### src/rtl/i2c_burst_wrapper.sv
// Burst-capable register file fronted by a shift register: writes commit after WRITE_LAT
// cycles, and reads stream blen+1 consecutive wrapping words after READ_LAT cycles.
module i2c_burst_wrapper #(
  parameter int DATAWIDTH = 8,
  parameter int ADDRWIDTH = 4,
  parameter int BLEN_W    = 3,
  parameter int WRITE_LAT = 2,
  parameter int READ_LAT  = 2
) (
  input  logic                         clk,
  input  logic                         reset,
  input  logic [DATAWIDTH-1:0]         D,
  input  logic [$clog2(DATAWIDTH)-1:0] S,
  input  logic                         MSBIn,
  input  logic                         LSBIn,
  input  logic [ADDRWIDTH-1:0]         addr,
  input  logic [BLEN_W-1:0]            blen,
  input  logic                         wr_en,
  input  logic                         rd_en,
  output logic                         ready,
  output logic [DATAWIDTH-1:0]         dataout,
  output logic                         DataValid,
  output logic                         last,
  output logic                         cmd_drop
);

  localparam int S_W   = $clog2(DATAWIDTH);
  localparam int DEPTH = 2 ** ADDRWIDTH;

  typedef enum logic [1:0] {
    IDLE     = 2'd0,
    WRITE    = 2'd1,
    RD_WAIT  = 2'd2,
    RD_BURST = 2'd3
  } state_t;

  state_t                 state_r;
  logic [DATAWIDTH-1:0]   sr_r;
  logic [DATAWIDTH-1:0]   mem_r [DEPTH];
  logic [ADDRWIDTH-1:0]   addr_r;
  logic [BLEN_W-1:0]      blen_r;
  logic [BLEN_W:0]        bidx_r;
  logic [7:0]             lat_cnt_r;
  logic [DATAWIDTH-1:0]   sr_nxt_s;
  logic [ADDRWIDTH-1:0]   rd_addr_s;
  logic                   beat_last_s;

  // Shift-register update selected by mode; unused modes hold the current value.
  function automatic logic [DATAWIDTH-1:0] sr_next(
    input logic [S_W-1:0]       mode,
    input logic [DATAWIDTH-1:0] cur,
    input logic [DATAWIDTH-1:0] din,
    input logic                 msb_in,
    input logic                 lsb_in
  );
    case (mode)
      S_W'(1):  sr_next = din;
      S_W'(2):  sr_next = {msb_in, cur[DATAWIDTH-1:1]};
      S_W'(3):  sr_next = {cur[DATAWIDTH-2:0], lsb_in};
      default:  sr_next = cur;
    endcase
  endfunction

  // Next shift-register value and current beat address (wraps modulo depth).
  always_comb begin
    sr_nxt_s    = sr_next(S, sr_r, D, MSBIn, LSBIn);
    rd_addr_s   = addr_r + ADDRWIDTH'(bidx_r);
    beat_last_s = (bidx_r == {1'b0, blen_r});
  end

  // Command FSM, memory and registered outputs.
  always_ff @(posedge clk) begin
    if (reset) begin
      state_r   <= IDLE;
      sr_r      <= '0;
      for (int i = 0; i < DEPTH; i++) mem_r[i] <= '0;
      addr_r    <= '0;
      blen_r    <= '0;
      bidx_r    <= '0;
      lat_cnt_r <= 8'd0;
      dataout   <= '0;
      DataValid <= 1'b0;
      last      <= 1'b0;
      cmd_drop  <= 1'b0;
      ready     <= 1'b0;
    end else begin
      DataValid <= 1'b0;
      last      <= 1'b0;
      cmd_drop  <= ~ready & (wr_en | rd_en);
      case (state_r)
        IDLE: begin
          if (ready && wr_en) begin
            sr_r      <= sr_nxt_s;
            addr_r    <= addr;
            lat_cnt_r <= 8'(WRITE_LAT - 1);
            state_r   <= WRITE;
            ready     <= 1'b0;
          end else if (ready && rd_en) begin
            addr_r    <= addr;
            blen_r    <= blen;
            bidx_r    <= '0;
            lat_cnt_r <= 8'(READ_LAT - 1);
            state_r   <= RD_WAIT;
            ready     <= 1'b0;
          end else begin
            ready     <= 1'b1;
          end
        end
        WRITE: begin
          if (lat_cnt_r == 8'd0) begin
            mem_r[addr_r] <= sr_r;
            state_r       <= IDLE;
            ready         <= 1'b1;
          end else begin
            lat_cnt_r     <= lat_cnt_r - 8'd1;
          end
        end
        RD_WAIT: begin
          if (lat_cnt_r == 8'd0) begin
            DataValid <= 1'b1;
            dataout   <= mem_r[rd_addr_s];
            last      <= beat_last_s;
            bidx_r    <= bidx_r + 1'b1;
            state_r   <= RD_BURST;
          end else begin
            lat_cnt_r <= lat_cnt_r - 8'd1;
          end
        end
        RD_BURST: begin
          // bidx_r runs one past blen once the final beat has been presented
          if (bidx_r > {1'b0, blen_r}) begin
            state_r   <= IDLE;
            ready     <= 1'b1;
          end else begin
            DataValid <= 1'b1;
            dataout   <= mem_r[rd_addr_s];
            last      <= beat_last_s;
            bidx_r    <= bidx_r + 1'b1;
          end
        end
        default: begin
          state_r <= IDLE;
          ready   <= 1'b0;
        end
      endcase
    end
  end

endmodule
### config.mk
export PLATFORM = asap7
export DESIGN_NAME = i2c_burst_wrapper
export DESIGN_NICKNAME = d
export VERILOG_FILES = /design/src/rtl/i2c_burst_wrapper.sv
export SDC_FILE = /design/constraint.sdc
export NUM_CORES = 1
export LEC_CHECK = 0
export BUFFER_PORTS_ARGS = -buffer_cell BUFx2_ASAP7_75t_R
export CORE_MARGIN = 0.5
export CORE_UTILIZATION = 40
export CORNER = BC
export DETAILED_ROUTE_END_ITERATION = 7
export HOLD_SLACK_MARGIN = 3.0
export SLEW_MARGIN = 10
export SYNTH_ARGS = -nofsm -noshare
export SYNTH_HDL_FRONTEND = slang
export SYNTH_SLANG_ARGS = --single-unit
export TNS_END_PERCENT = 1
### constraint.sdc
# times in ps, capacitances in fF
create_clock -name clk -period 290 [get_ports clk]
set_input_delay 72.5 -clock clk [delete_from_list [all_inputs] [get_ports clk]]
set_output_delay 72.5 -clock clk [all_outputs]
set_load 2 [all_outputs]
==> results of run 1 <==
-- state kept, by name, indices dropped and copies added (netlist names) --
register	count
ready	1
bidx_r	4
cmd_drop	1
state_r	2
blen_r	3
sr_r	8
lat_cnt_r	8
DataValid	1
dataout	8
last	1
mem_r	128
addr_r	4
-- power groups by stage --
stage | Sequential [W] | Combinational [W] | Clock [W]
floorplan | 0.00108 | 0.00146 | 0
global placement | 0.00111 | 0.00165 | 0
detailed placement | 0.00111 | 0.00163 | 0
CTS | 0.00108 | 0.00164 | 0.000842
global route | 0.00108 | 0.00171 | 0.000868
finish | 0.00108 | 0.00164 | 0.000836
-- logic make-up after synthesis --
group                    after synthesis
AO/OA/AOI/OAI                        291
XOR/XNOR                               6
adder cells (fa/ha/maj)                2
buffers and inverters                150
flip-flops                           169
AND/OR/NAND/NOR                      351
-- critical path, delay by kind of cell (launching register included) --
family / cells / cell delay, ps
buffers and inverters: 3 / 61
and+or+nand+nor: 1 / 21
adders and majority gates: 2 / 60
DFF: 1 / 53
AOI/OAI and AO/OA: 3 / 72
-- Yosys cell counts, types with 2 or more instances --
cell      number  share of area
AO32x1         2         0.0019
AND5x2         4         0.0093
OR2x2         22          0.015
AND3x1        12         0.0084
AO221x1        7         0.0081
AND2x4         5         0.0058
NAND2x1       95          0.066
AOI21x1       17          0.016
BUFx3          5         0.0035
OR5x1          2         0.0019
OR4x1          4         0.0032
NAND3x1        3         0.0038
FAx1           2         0.0032
OA21x2        20          0.016
OA211x2       68          0.063
BUFx4f         3         0.0028
DFFHQNx1     169           0.39
AO21x1        31          0.022
NOR2x1        20          0.014
OR3x1        155           0.11
INVx1         80          0.028
BUFx2         56          0.032
BUFx6f         5         0.0058
AND4x1         3         0.0024
XNOR2x2        4         0.0051
OAI21x1      139           0.13
AND2x2        25          0.017
-- through the flow --
stage / utilization / std cells / instance area, sq um / hold WS, ps / worst slack (ps)
floorplan: - / 969 / 126 / 41.3 / -5.58
global placement: 0.416 / 1091 / 129 / 42.1 / 16.2
detailed placement: 0.416 / 1091 / 129 / 42.4 / 14.5
CTS: 0.434 / 1123 / 135 / 26.9 / 20.1
global route: 0.434 / 1123 / 135 / 24.9 / 5.71
finish: 0.434 / 1123 / 135 / 29.3 / 15.0
-- routing by layer --
metal  vias up  share of wire
M1        3377              -
M2        4981           0.42
M3         441           0.49
M4          39          0.075
M5           0          0.011
M6           0              0
M7           -              0
-- layout by cell type (no fill, tap or decap), types with 3 or more instances in the layout --
cell type	n
INVx5	3
BUFx2	36
AND5x2	4
OAI21x1	139
NAND2x1	95
OR2x2	22
DFFHQNx1	169
INVx1	80
AND2x2	25
INVx6	3
NOR2x1	20
OA211x2	68
AOI21x1	17
XNOR2x2	4
OA21x2	20
AND4x1	3
AO221x1	7
OR3x1	155
AO21x1	31
BUFx6f	6
OR4x1	4
AND3x1	12
AND2x4	5
BUFx3	21
NAND3x1	3
BUFx10	16
-- cell type report --
type,instances,area [sq um],share of cell area
multi-input combinational,650,67.0,0.498
sequential,169,49.3,0.366
timing repair buffer,62,5.26,0.0391
clock buffer,23,4.58,0.0340
tap,130,3.79,0.0282
inverter,80,3.50,0.0260
clock inverter,9,1.12,0.00834
-- worst max-delay path by stage --
stage | end | startpoint | cells past startpoint
5_1_grt | dataout[6] | addr_r[1] | 9
2_1_floorplan | dataout[6] | bidx_r[0] | 10
6_report | dataout[6] | addr_r[1] | 9
3_3_place_gp | dataout[6] | addr_r[1] | 9
4_1_cts | dataout[6] | addr_r[1] | 9
3_5_place_dp | dataout[6] | addr_r[1] | 9
==> impl_metrics.csv, run 1 <==
group,metric,value,unit
min_path,worstHoldPathCells,2,
synthesis,syn-num-nets,995,
min_path,holdPathEnd,"blen_r[1]",
synthesis,synthAdderAreaFrac,0.00325,
die,placementRows,65,
worst_setup_path,endpoint_kind,"register",
power_and_ir_drop,switching_power,0.00134,W
synthesis,ys.flop_type,"DFFHQNx1",
place,dp.final_hpwl,1.92,mm
power_and_ir_drop,power.clock.fraction,0.235,
worst_setup_path,cp_cell_sequence,"FAx1 > INVx1 > FAx1 > BUFx6f > INVx1 > NAND2x1 > OA211x2 > AO221x1 > OA211x2",
power_and_ir_drop,power_frac_seq,0.303,
sta,post_route_setup_tns,0,ps
synthesis,synth.avg_cell_area,0.130,sq um
grt,m2_usage,0.257,
synthesis,main_combinational_cell_family_by_area_after_synthesis,"compound AO/OA/AOI/OAI gates",
drt,vias,8838,
power_and_ir_drop,ir_drop,8.05,mV
drt,route.detailed.wl_per_inst,2.52,microns
synthesis,mappedNetlistArea,126,sq um
worst_setup_path,critical_path.reg2reg.startpoint,"addr_r[1]",
worst_setup_path,critical_path_arrival,337,ps
drt,drtIter0Drc,253,
run,maxCapViolations,0,
clocking,tritoncts.num_buffers,17,
worst_setup_path,slowest_stage,"DFFHQNx1",
power_and_ir_drop,post-layout-total-power,0.00355,W
clocking,clk_root_buffer_cell,"BUFx4",
drt,detail-route-antenna-nets,0,
drt,drtPass1Iterations,4,
layout,area_growth_from_synthesis_to_layout,7.07,%
synthesis,synth_cell_type_count,38,
grt,vias_in_the_first_global_route,7540,
power_and_ir_drop,power_frac_comb,0.462,
sta,final_setup_violation_count,0,
worst_setup_path,critical_path.reg2reg.endpoint,"dataout[6]",
sta,relSlewSlack,0.210,
worst_setup_path,cp-start-kind,"register",
worst_setup_path,timing.critical_path.slowest_cell_delay,53,ps
layout,design.final.nets,1006,
clocking,insertion_delay,65,ps
synthesis,synth_simple_gate_area_frac,0.256,
synthesis,synth_seq_cells,169,
grt,use_m3,0.195,
worst_setup_path,critPathRequiredTime,352,ps
power_and_ir_drop,power.static_leakage,86.2,nW
worst_setup_path,largest_fanout_on_the_critical_path,14,
clocking,tritoncts_num_sinks,169,
clocking,cts.reportedPaths.clkPinSlew,15,ps
synthesis,post_synthesis_async_set_or_reset_flop_share,0,
sta,timing_worst_slew_pin_value,253,ps
sta,achievable-frequency,3640,MHz
status,run_status,"finished, final reports clean",
place,routabilityCongestion,0.576,
sta,clock_skew,4.12,ps
layout,final_layout_size_suffix_gt1_frac,0.250,
synthesis,ys_seq_area_frac,0.392,
grt,grt_max_degree,102,
drt,m2_length,1.19,mm
drt,detail_route.wirelength,2.83,mm
layout,fillerInstances,1524,
synthesis,yosys_warnings,1,
min_path,hold_path.class,"in2reg",
die,dieHeight,18.7,microns
drt,vias_per_cell,7.87,
sta,fin_crit,275,ps
drt,m3WireLength,1.39,mm
min_path,timing.hold.worst.start,"blen[1]",
place,buffer_ports.inserted,35,
sta,timing.final.hold_violations,0,
drt,m4RoutedLength,213,microns
sta,share_of_the_clock_period_used_by_the_worst_path,0.948,
die,floorplan_die_width,18.7,microns
clocking,tritoncts,"built",
synthesis,synth-compound-area-share,0.266,
power_and_ir_drop,internal_power,0.00221,W
worst_setup_path,setup.reg_to_reg.worst_slack,15,ps
clocking,postCtsResizedCells,0,
grt,grtUsageTotal,0.100,
clocking,cts-hold-fix-buffers,0,
die,initial_core_util,0.406,
power_and_ir_drop,p_per_area,26400,mW/mm^2
power_and_ir_drop,power.switching_fraction,0.378,
clocking,postCtsSetupBuffers,0,
grt,gr-usage-m4,0.0215,
drt,remaining_drc_errors,0,
grt,grt_most_used_layer,"M2",
synthesis,synthCells,969,
die,area_of_the_die,351,sq um
clocking,clockBufferDepth,2,
worst_setup_path,reg2reg_depth,9,
grt,grt_pass1_wl,4.28,mm
layout,antenna_cells_inserted,0,
clocking,htree_num_levels,4,
synthesis,synthXorXnorAreaFrac,0.00777,
die,io_pins,36,
sta,rsz_0062_raised_after_global_routing,"no",
worst_setup_path,setup.worst_path.class,"reg2reg",
grt,global_route.overflow_total,0,
sta,final_max_slew_viol_count,0,
die,floorplan.core_area,310,sq um
Note: power is estimated with default switching activity, not from simulation.
==> inputs of run 2 (changes only) <==
==> constraint.sdc (replaced) <==
# times in ps, capacitances in fF
create_clock -name clk -period 290 [get_ports clk]
set_input_delay 0 -clock clk [delete_from_list [all_inputs] [get_ports clk]]
set_output_delay 0 -clock clk [all_outputs]
set_load 2 [all_outputs]
==> impl_metrics.csv, run 2 (same netlist as run 1, synthesis figures left out) <==
group,metric,value,unit
place,postPlaceCellArea,129,sq um
worst_setup_path,slowest_stage,"DFFHQNx1",
layout,mostFrequentLayoutCell,"DFFHQNx1",
sta,share_of_the_clock_period_used_by_the_worst_path,0.965,
place,buffer_ports.inserted,35,
sta,clock_skew,5.16,ps
worst_setup_path,critical_path.reg2reg.endpoint,"dataout[6]",
sta,relSlewSlack,0.427,
layout,largest_register_ffs,128,
clocking,cts.reportedPaths.clkPinSlew,16,ps
grt,grtUsageTotal,0.104,
die,placementRows,65,
power_and_ir_drop,power.clock.fraction,0.246,
layout,design.final.nets,1085,
worst_setup_path,reg2reg_depth,9,
layout,layout.cells.most_common_list,"DFFHQNx1, OR3x1, OAI21x1",
die,floorplan_die_width,18.7,microns
layout,fillerInstances,1538,
power_and_ir_drop,power.static_leakage,90.8,nW
worst_setup_path,timing.critical_path.buf_inv,3,
place,dp.final_hpwl,1.86,mm
die,floorplan.core_area,310,sq um
drt,vias_per_cell,7.70,
layout,antenna_cells_inserted,0,
drt,remaining_drc_errors,0,
drt,vias,9258,
die,area_of_the_die,351,sq um
clocking,tritoncts,"built",
sta,timing_worst_slew_pin_value,183,ps
power_and_ir_drop,ir_drop,6.92,mV
drt,drtIter0Drc,232,
min_path,hold_path.class,"in2reg",
layout,postLayoutCellArea,140,sq um
clocking,clk_root_buffer_cell,"BUFx4",
die,initial_core_util,0.406,
worst_setup_path,critical_path.reg2reg.startpoint,"addr_r[1]",
min_path,worstHoldPathCells,6,
power_and_ir_drop,power.switching_fraction,0.372,
worst_setup_path,worst_path_dominant_cell_family,"compound AO/OA/AOI/OAI gates",
worst_setup_path,timing.critical_path.slowest_cell_delay,54,ps
clocking,insertion_delay,65,ps
sta,achievable-frequency,3570,MHz
sta,final_max_slew_viol_count,0,
worst_setup_path,endpoint_kind,"register",
worst_setup_path,cp_cell_sequence,"FAx1 > INVx1 > FAx1 > BUFx6f > INVx1 > NAND2x1 > OA211x2 > AO221x1 > OA211x2",
power_and_ir_drop,p_per_area,25900,mW/mm^2
clocking,htree_num_levels,4,
worst_setup_path,critical_path_arrival,341,ps
min_path,holdPathEnd,"cmd_drop",
power_and_ir_drop,switching_power,0.00135,W
power_and_ir_drop,power_frac_comb,0.459,
sta,final_setup_violation_count,0,
grt,grt_max_degree,97,
clocking,tritoncts.num_buffers,17,
drt,detail_route.wirelength,2.92,mm
clocking,clockBufferDepth,2,
run,maxCapViolations,0,
worst_setup_path,critPathRequiredTime,351,ps
worst_setup_path,cp-start-kind,"register",
clocking,tritoncts_num_sinks,169,
worst_setup_path,largest_fanout_on_the_critical_path,14,
min_path,timing.hold.worst.start,"rd_en",
drt,detail-route-antenna-nets,0,
grt,global_route.overflow_total,0,
layout,area_growth_from_synthesis_to_layout,11.8,%
clocking,postCtsSetupBuffers,0,
sta,rsz_0062_raised_after_global_routing,"no",
die,io_pins,36,
drt,drtPass1Iterations,4,
die,dieHeight,18.7,microns
drt,route.detailed.wl_per_inst,2.43,microns
place,routabilityCongestion,0.567,
sta,timing.final.hold_violations,0,
layout,final_layout_size_suffix_gt1_frac,0.305,
power_and_ir_drop,internal_power,0.00228,W
sta,fin_crit,280,ps
grt,vias_in_the_first_global_route,8222,
power_and_ir_drop,power_frac_seq,0.295,
place,place_inst,1088,
layout,stdcell_count,1202,
status,run_status,"finished, final reports clean",
grt,grt_pass1_wl,4.46,mm
layout,top_register,"mem_r",
worst_setup_path,setup.worst_path.class,"reg2reg",
worst_setup_path,setup.reg_to_reg.worst_slack,10,ps
-- run 2: changes by cell type in the layout (fill, tap and decap cells not counted), sizes merged --
cell     previous run  this run
BUF                85       165
CKINVDC             1         0
-- run 2: per-layer routing --
layer	routed length, microns	track usage	up-vias
M7	0	0	-
M6	0	0	0
M5	71	0.0257	0
M4	185	0.0201	69
M3	1450	0.209	452
M2	1210	0.251	5202
M1	-	-	3535
-- run 2: layout make-up --
cell class | instances | area (sq um) | share of cell area
clock inverters | 8 | 0.816 | 0.00581
inverters | 80 | 3.50 | 0.0249
repair buffers | 141 | 10.9 | 0.0778
clock buffers | 24 | 5.13 | 0.0365
well taps | 130 | 3.79 | 0.0270
flip-flops and latches | 169 | 49.3 | 0.351
multi-input cells | 650 | 67.0 | 0.477
-- run 2: metrics by stage --
stage / util / power (W) / hold slack, ps / setup slack, ps / TNS [ps]
final: 0.453 / 0.00363 / 7.98 / 10.2 / 0
after global routing: 0.453 / 0.00374 / 3.47 / 2.89 / 0
after CTS: 0.453 / 0.00364 / 3.94 / 15.4 / 0
after detailed placement: 0.415 / 0.00273 / 18.6 / 13.1 / 0
after global placement: 0.415 / 0.00273 / 18.7 / 16.5 / 0
after floorplan: - / 0.00255 / 10.7 / -5.58 / -24.6
-- run 2: tightest hold or removal path: stages --
cell and delay, ps:
BUFx2 10, BUFx2 12, BUFx2 12, BUFx2 14, OA211x2 21, BUFx2 13
-- run 2: worst max-delay path by stage --
stage          startpoint  depth (start not counted)    endpoint  slack [ps]
2_1_floorplan   bidx_r[0]                         10  dataout[6]          -6
3_3_place_gp    addr_r[1]                          9  dataout[6]          16
3_5_place_dp    addr_r[1]                          9  dataout[6]          13
4_1_cts         addr_r[1]                          9  dataout[6]          15
5_1_grt         addr_r[1]                          9  dataout[6]           3
6_report        addr_r[1]                          9  dataout[6]          10
-- run 2: what timing repair did --
item                      CTS  global route
gates resized for setup     0             0
hold endpoints to repair   30             0
hold buffers               82             0
-- run 2: power groups by stage --
stage / clock [W] / combinational (W) / sequential, W
floorplan: 0 / 0.00146 / 0.00108
global placement: 0 / 0.00163 / 0.00110
detailed placement: 0 / 0.00162 / 0.00110
CTS: 0.000899 / 0.00167 / 0.00107
global route: 0.000926 / 0.00174 / 0.00108
finish: 0.000892 / 0.00167 / 0.00107
==> inputs of run 3 (changes only) <==
--- a/config.mk
+++ b/config.mk
@@ -5,12 +5,14 @@
 export SDC_FILE = /design/constraint.sdc
 export NUM_CORES = 1
 export LEC_CHECK = 0
+export ABC_CLOCK_PERIOD_IN_PS = 290
 export BUFFER_PORTS_ARGS = -buffer_cell BUFx2_ASAP7_75t_R
 export CORE_MARGIN = 0.5
 export CORE_UTILIZATION = 40
 export CORNER = BC
 export DETAILED_ROUTE_END_ITERATION = 7
 export HOLD_SLACK_MARGIN = 3.0
+export REMOVE_ABC_BUFFERS = 1
 export SLEW_MARGIN = 10
 export SYNTH_ARGS = -nofsm -noshare
 export SYNTH_HDL_FRONTEND = slang
==> impl_metrics.csv, run 3 (same netlist as run 1, synthesis figures left out) <==
group,metric,value,unit
clocking,htree_num_levels,4,
place,buffer_ports.inserted,35,
sta,rsz_0062_raised_after_global_routing,"no",
layout,layout.area.seq,49.3,sq um
clocking,tritoncts_num_sinks,169,
die,floorplan.core_area,310,sq um
grt,grt_max_degree,94,
layout,largest_register_ffs,128,
grt,global_route.overflow_total,0,
power_and_ir_drop,ir_drop,8.50,mV
die,io_pins,36,
layout,antenna_cells_inserted,0,
clocking,cts.reportedPaths.clkPinSlew,13,ps
layout,layout.cells.most_common_list,"DFFHQNx1, OR3x1, OAI21x1",
layout,area_growth_from_synthesis_to_layout,12.6,%
drt,vias,9111,
die,dieHeight,18.7,microns
die,initial_core_util,0.406,
drt,drtIter0Drc,241,
drt,detail_route.wirelength,2.91,mm
clocking,clk_root_buffer_cell,"BUFx4",
run,maxCapViolations,0,
place,dp.final_hpwl,1.93,mm
place,place_inst,1090,
sta,achievable-frequency,3800,MHz
clocking,insertion_delay,69,ps
worst_setup_path,endpoint_kind,"register",
drt,route.detailed.wl_per_inst,2.44,microns
clocking,clockBufferDepth,2,
sta,share_of_the_clock_period_used_by_the_worst_path,0.908,
clocking,tritoncts,"built",
worst_setup_path,critPathRequiredTime,354,ps
die,floorplan_die_width,18.7,microns
worst_setup_path,setup.worst_path.class,"reg2reg",
power_and_ir_drop,power.static_leakage,90.7,nW
layout,design.final.nets,1076,
sta,relSlewSlack,0.570,
power_and_ir_drop,p_per_area,25900,mW/mm^2
worst_setup_path,critical_path_arrival,327,ps
sta,timing.final.hold_violations,0,
sta,timing_worst_slew_pin_value,137,ps
layout,stdcell_count,1193,
drt,remaining_drc_errors,0,
worst_setup_path,largest_fanout_on_the_critical_path,14,
drt,drtPass1Iterations,4,
layout,mostFrequentLayoutCell,"DFFHQNx1",
die,area_of_the_die,351,sq um
layout,final_layout_size_suffix_gt1_frac,0.299,
worst_setup_path,cp-start-kind,"register",
place,routabilityCongestion,0.574,
status,run_status,"finished, final reports clean",
die,placementRows,65,
sta,final_max_slew_viol_count,0,
layout,fillerInstances,1512,
layout,top_register,"mem_r",
grt,grt_pass1_wl,4.39,mm
power_and_ir_drop,post-layout-total-power,0.00367,W
layout,multi_input_comb_area,67.0,sq um
drt,detail-route-antenna-nets,0,
sta,clock_skew,9.89,ps
grt,grtUsageTotal,0.102,
clocking,tritoncts.num_buffers,17,
grt,vias_in_the_first_global_route,7961,
min_path,hold_path.class,"in2reg",
sta,fin_crit,263,ps
sta,timing.hold.ws,6.17,ps
drt,vias_per_cell,7.64,
sta,final_setup_violation_count,0,
[run 3: cell types whose count changed in the layout (fill, tap and decap cells not counted), sizes merged]
cell     before  now
CKINVDC       0    8
INV          88   84
BUF         165  152
[run 3: worst paths after layout]
| kind | start | slack, ps | cells after the start | endpoint |
|---|---|---|---|---|
| setup reg to reg | bidx_r[0] | 27 | 10 | dataout[6] |
| hold reg to reg | mem_r[14][3] | 43 | 2 | mem_r[14][3] |
| setup / recovery | bidx_r[0] | 27 | 10 | dataout[6] |
| hold / removal | blen[1] | 6 | 6 | blen_r[1] |
[run 3: where the power goes]
part / internal [W] / switching (W) / leakage (nW)
sequential: 0.00100 / 0.0000758 / 27.8
combinational: 0.000766 / 0.000900 / 57.0
clock: 0.000505 / 0.000421 / 5.87
[run 3: final cells by class]
cell class / instances / area share
Clock inverter: 12 / 0.0215
Timing Repair Buffer: 132 / 0.0723
Sequential cell: 169 / 0.348
Clock buffer: 20 / 0.0331
Tap cell: 130 / 0.0268
Inverter: 80 / 0.0247
Multi-Input combinational cell: 650 / 0.473
[run 3: worst max-delay path, cell delays in order, from the launching register on]
cell      delay [ps]
DFFHQNx1          39
OR2x2             20
FAx1              15
INVx1             12
FAx1              39
BUFx6f            23
OR2x2             25
AO21x1            17
OA211x2           27
AO221x1           20
OA211x2           25
[run 3: stage by stage]
| step | worst slack [ps] | setup TNS (ps) | utilization | instance area [sq um] |
|---|---|---|---|---|
| detailed placement | 20.2 | 0 | 0.415 | 129 |
| global route | 19.3 | 0 | 0.457 | 142 |
| finish | 26.7 | 0 | 0.457 | 142 |
| CTS | 25.3 | 0 | 0.456 | 141 |
| global placement | 22.1 | 0 | 0.415 | 129 |
| floorplan | -201 | -1552 | - | 120 |
[run 3: routing by layer]
metal | wire length [microns] | global-route usage | up-vias
M7 | 0 | 0 | -
M6 | 0 | 0 | 0
M5 | 48 | 0.0176 | 0
M4 | 189 | 0.0196 | 47
M3 | 1410 | 0.198 | 430
M2 | 1260 | 0.261 | 5117
M1 | - | - | 3517
[run 3: timing repair]
| item | 4_1_cts | 5_1_grt |
|---|---|---|
| hold buffers | 68 | 3 |
| resized for setup | 0 | 0 |
| setup buffers | 0 | 0 |
| hold endpoints to repair | 26 | 3 |
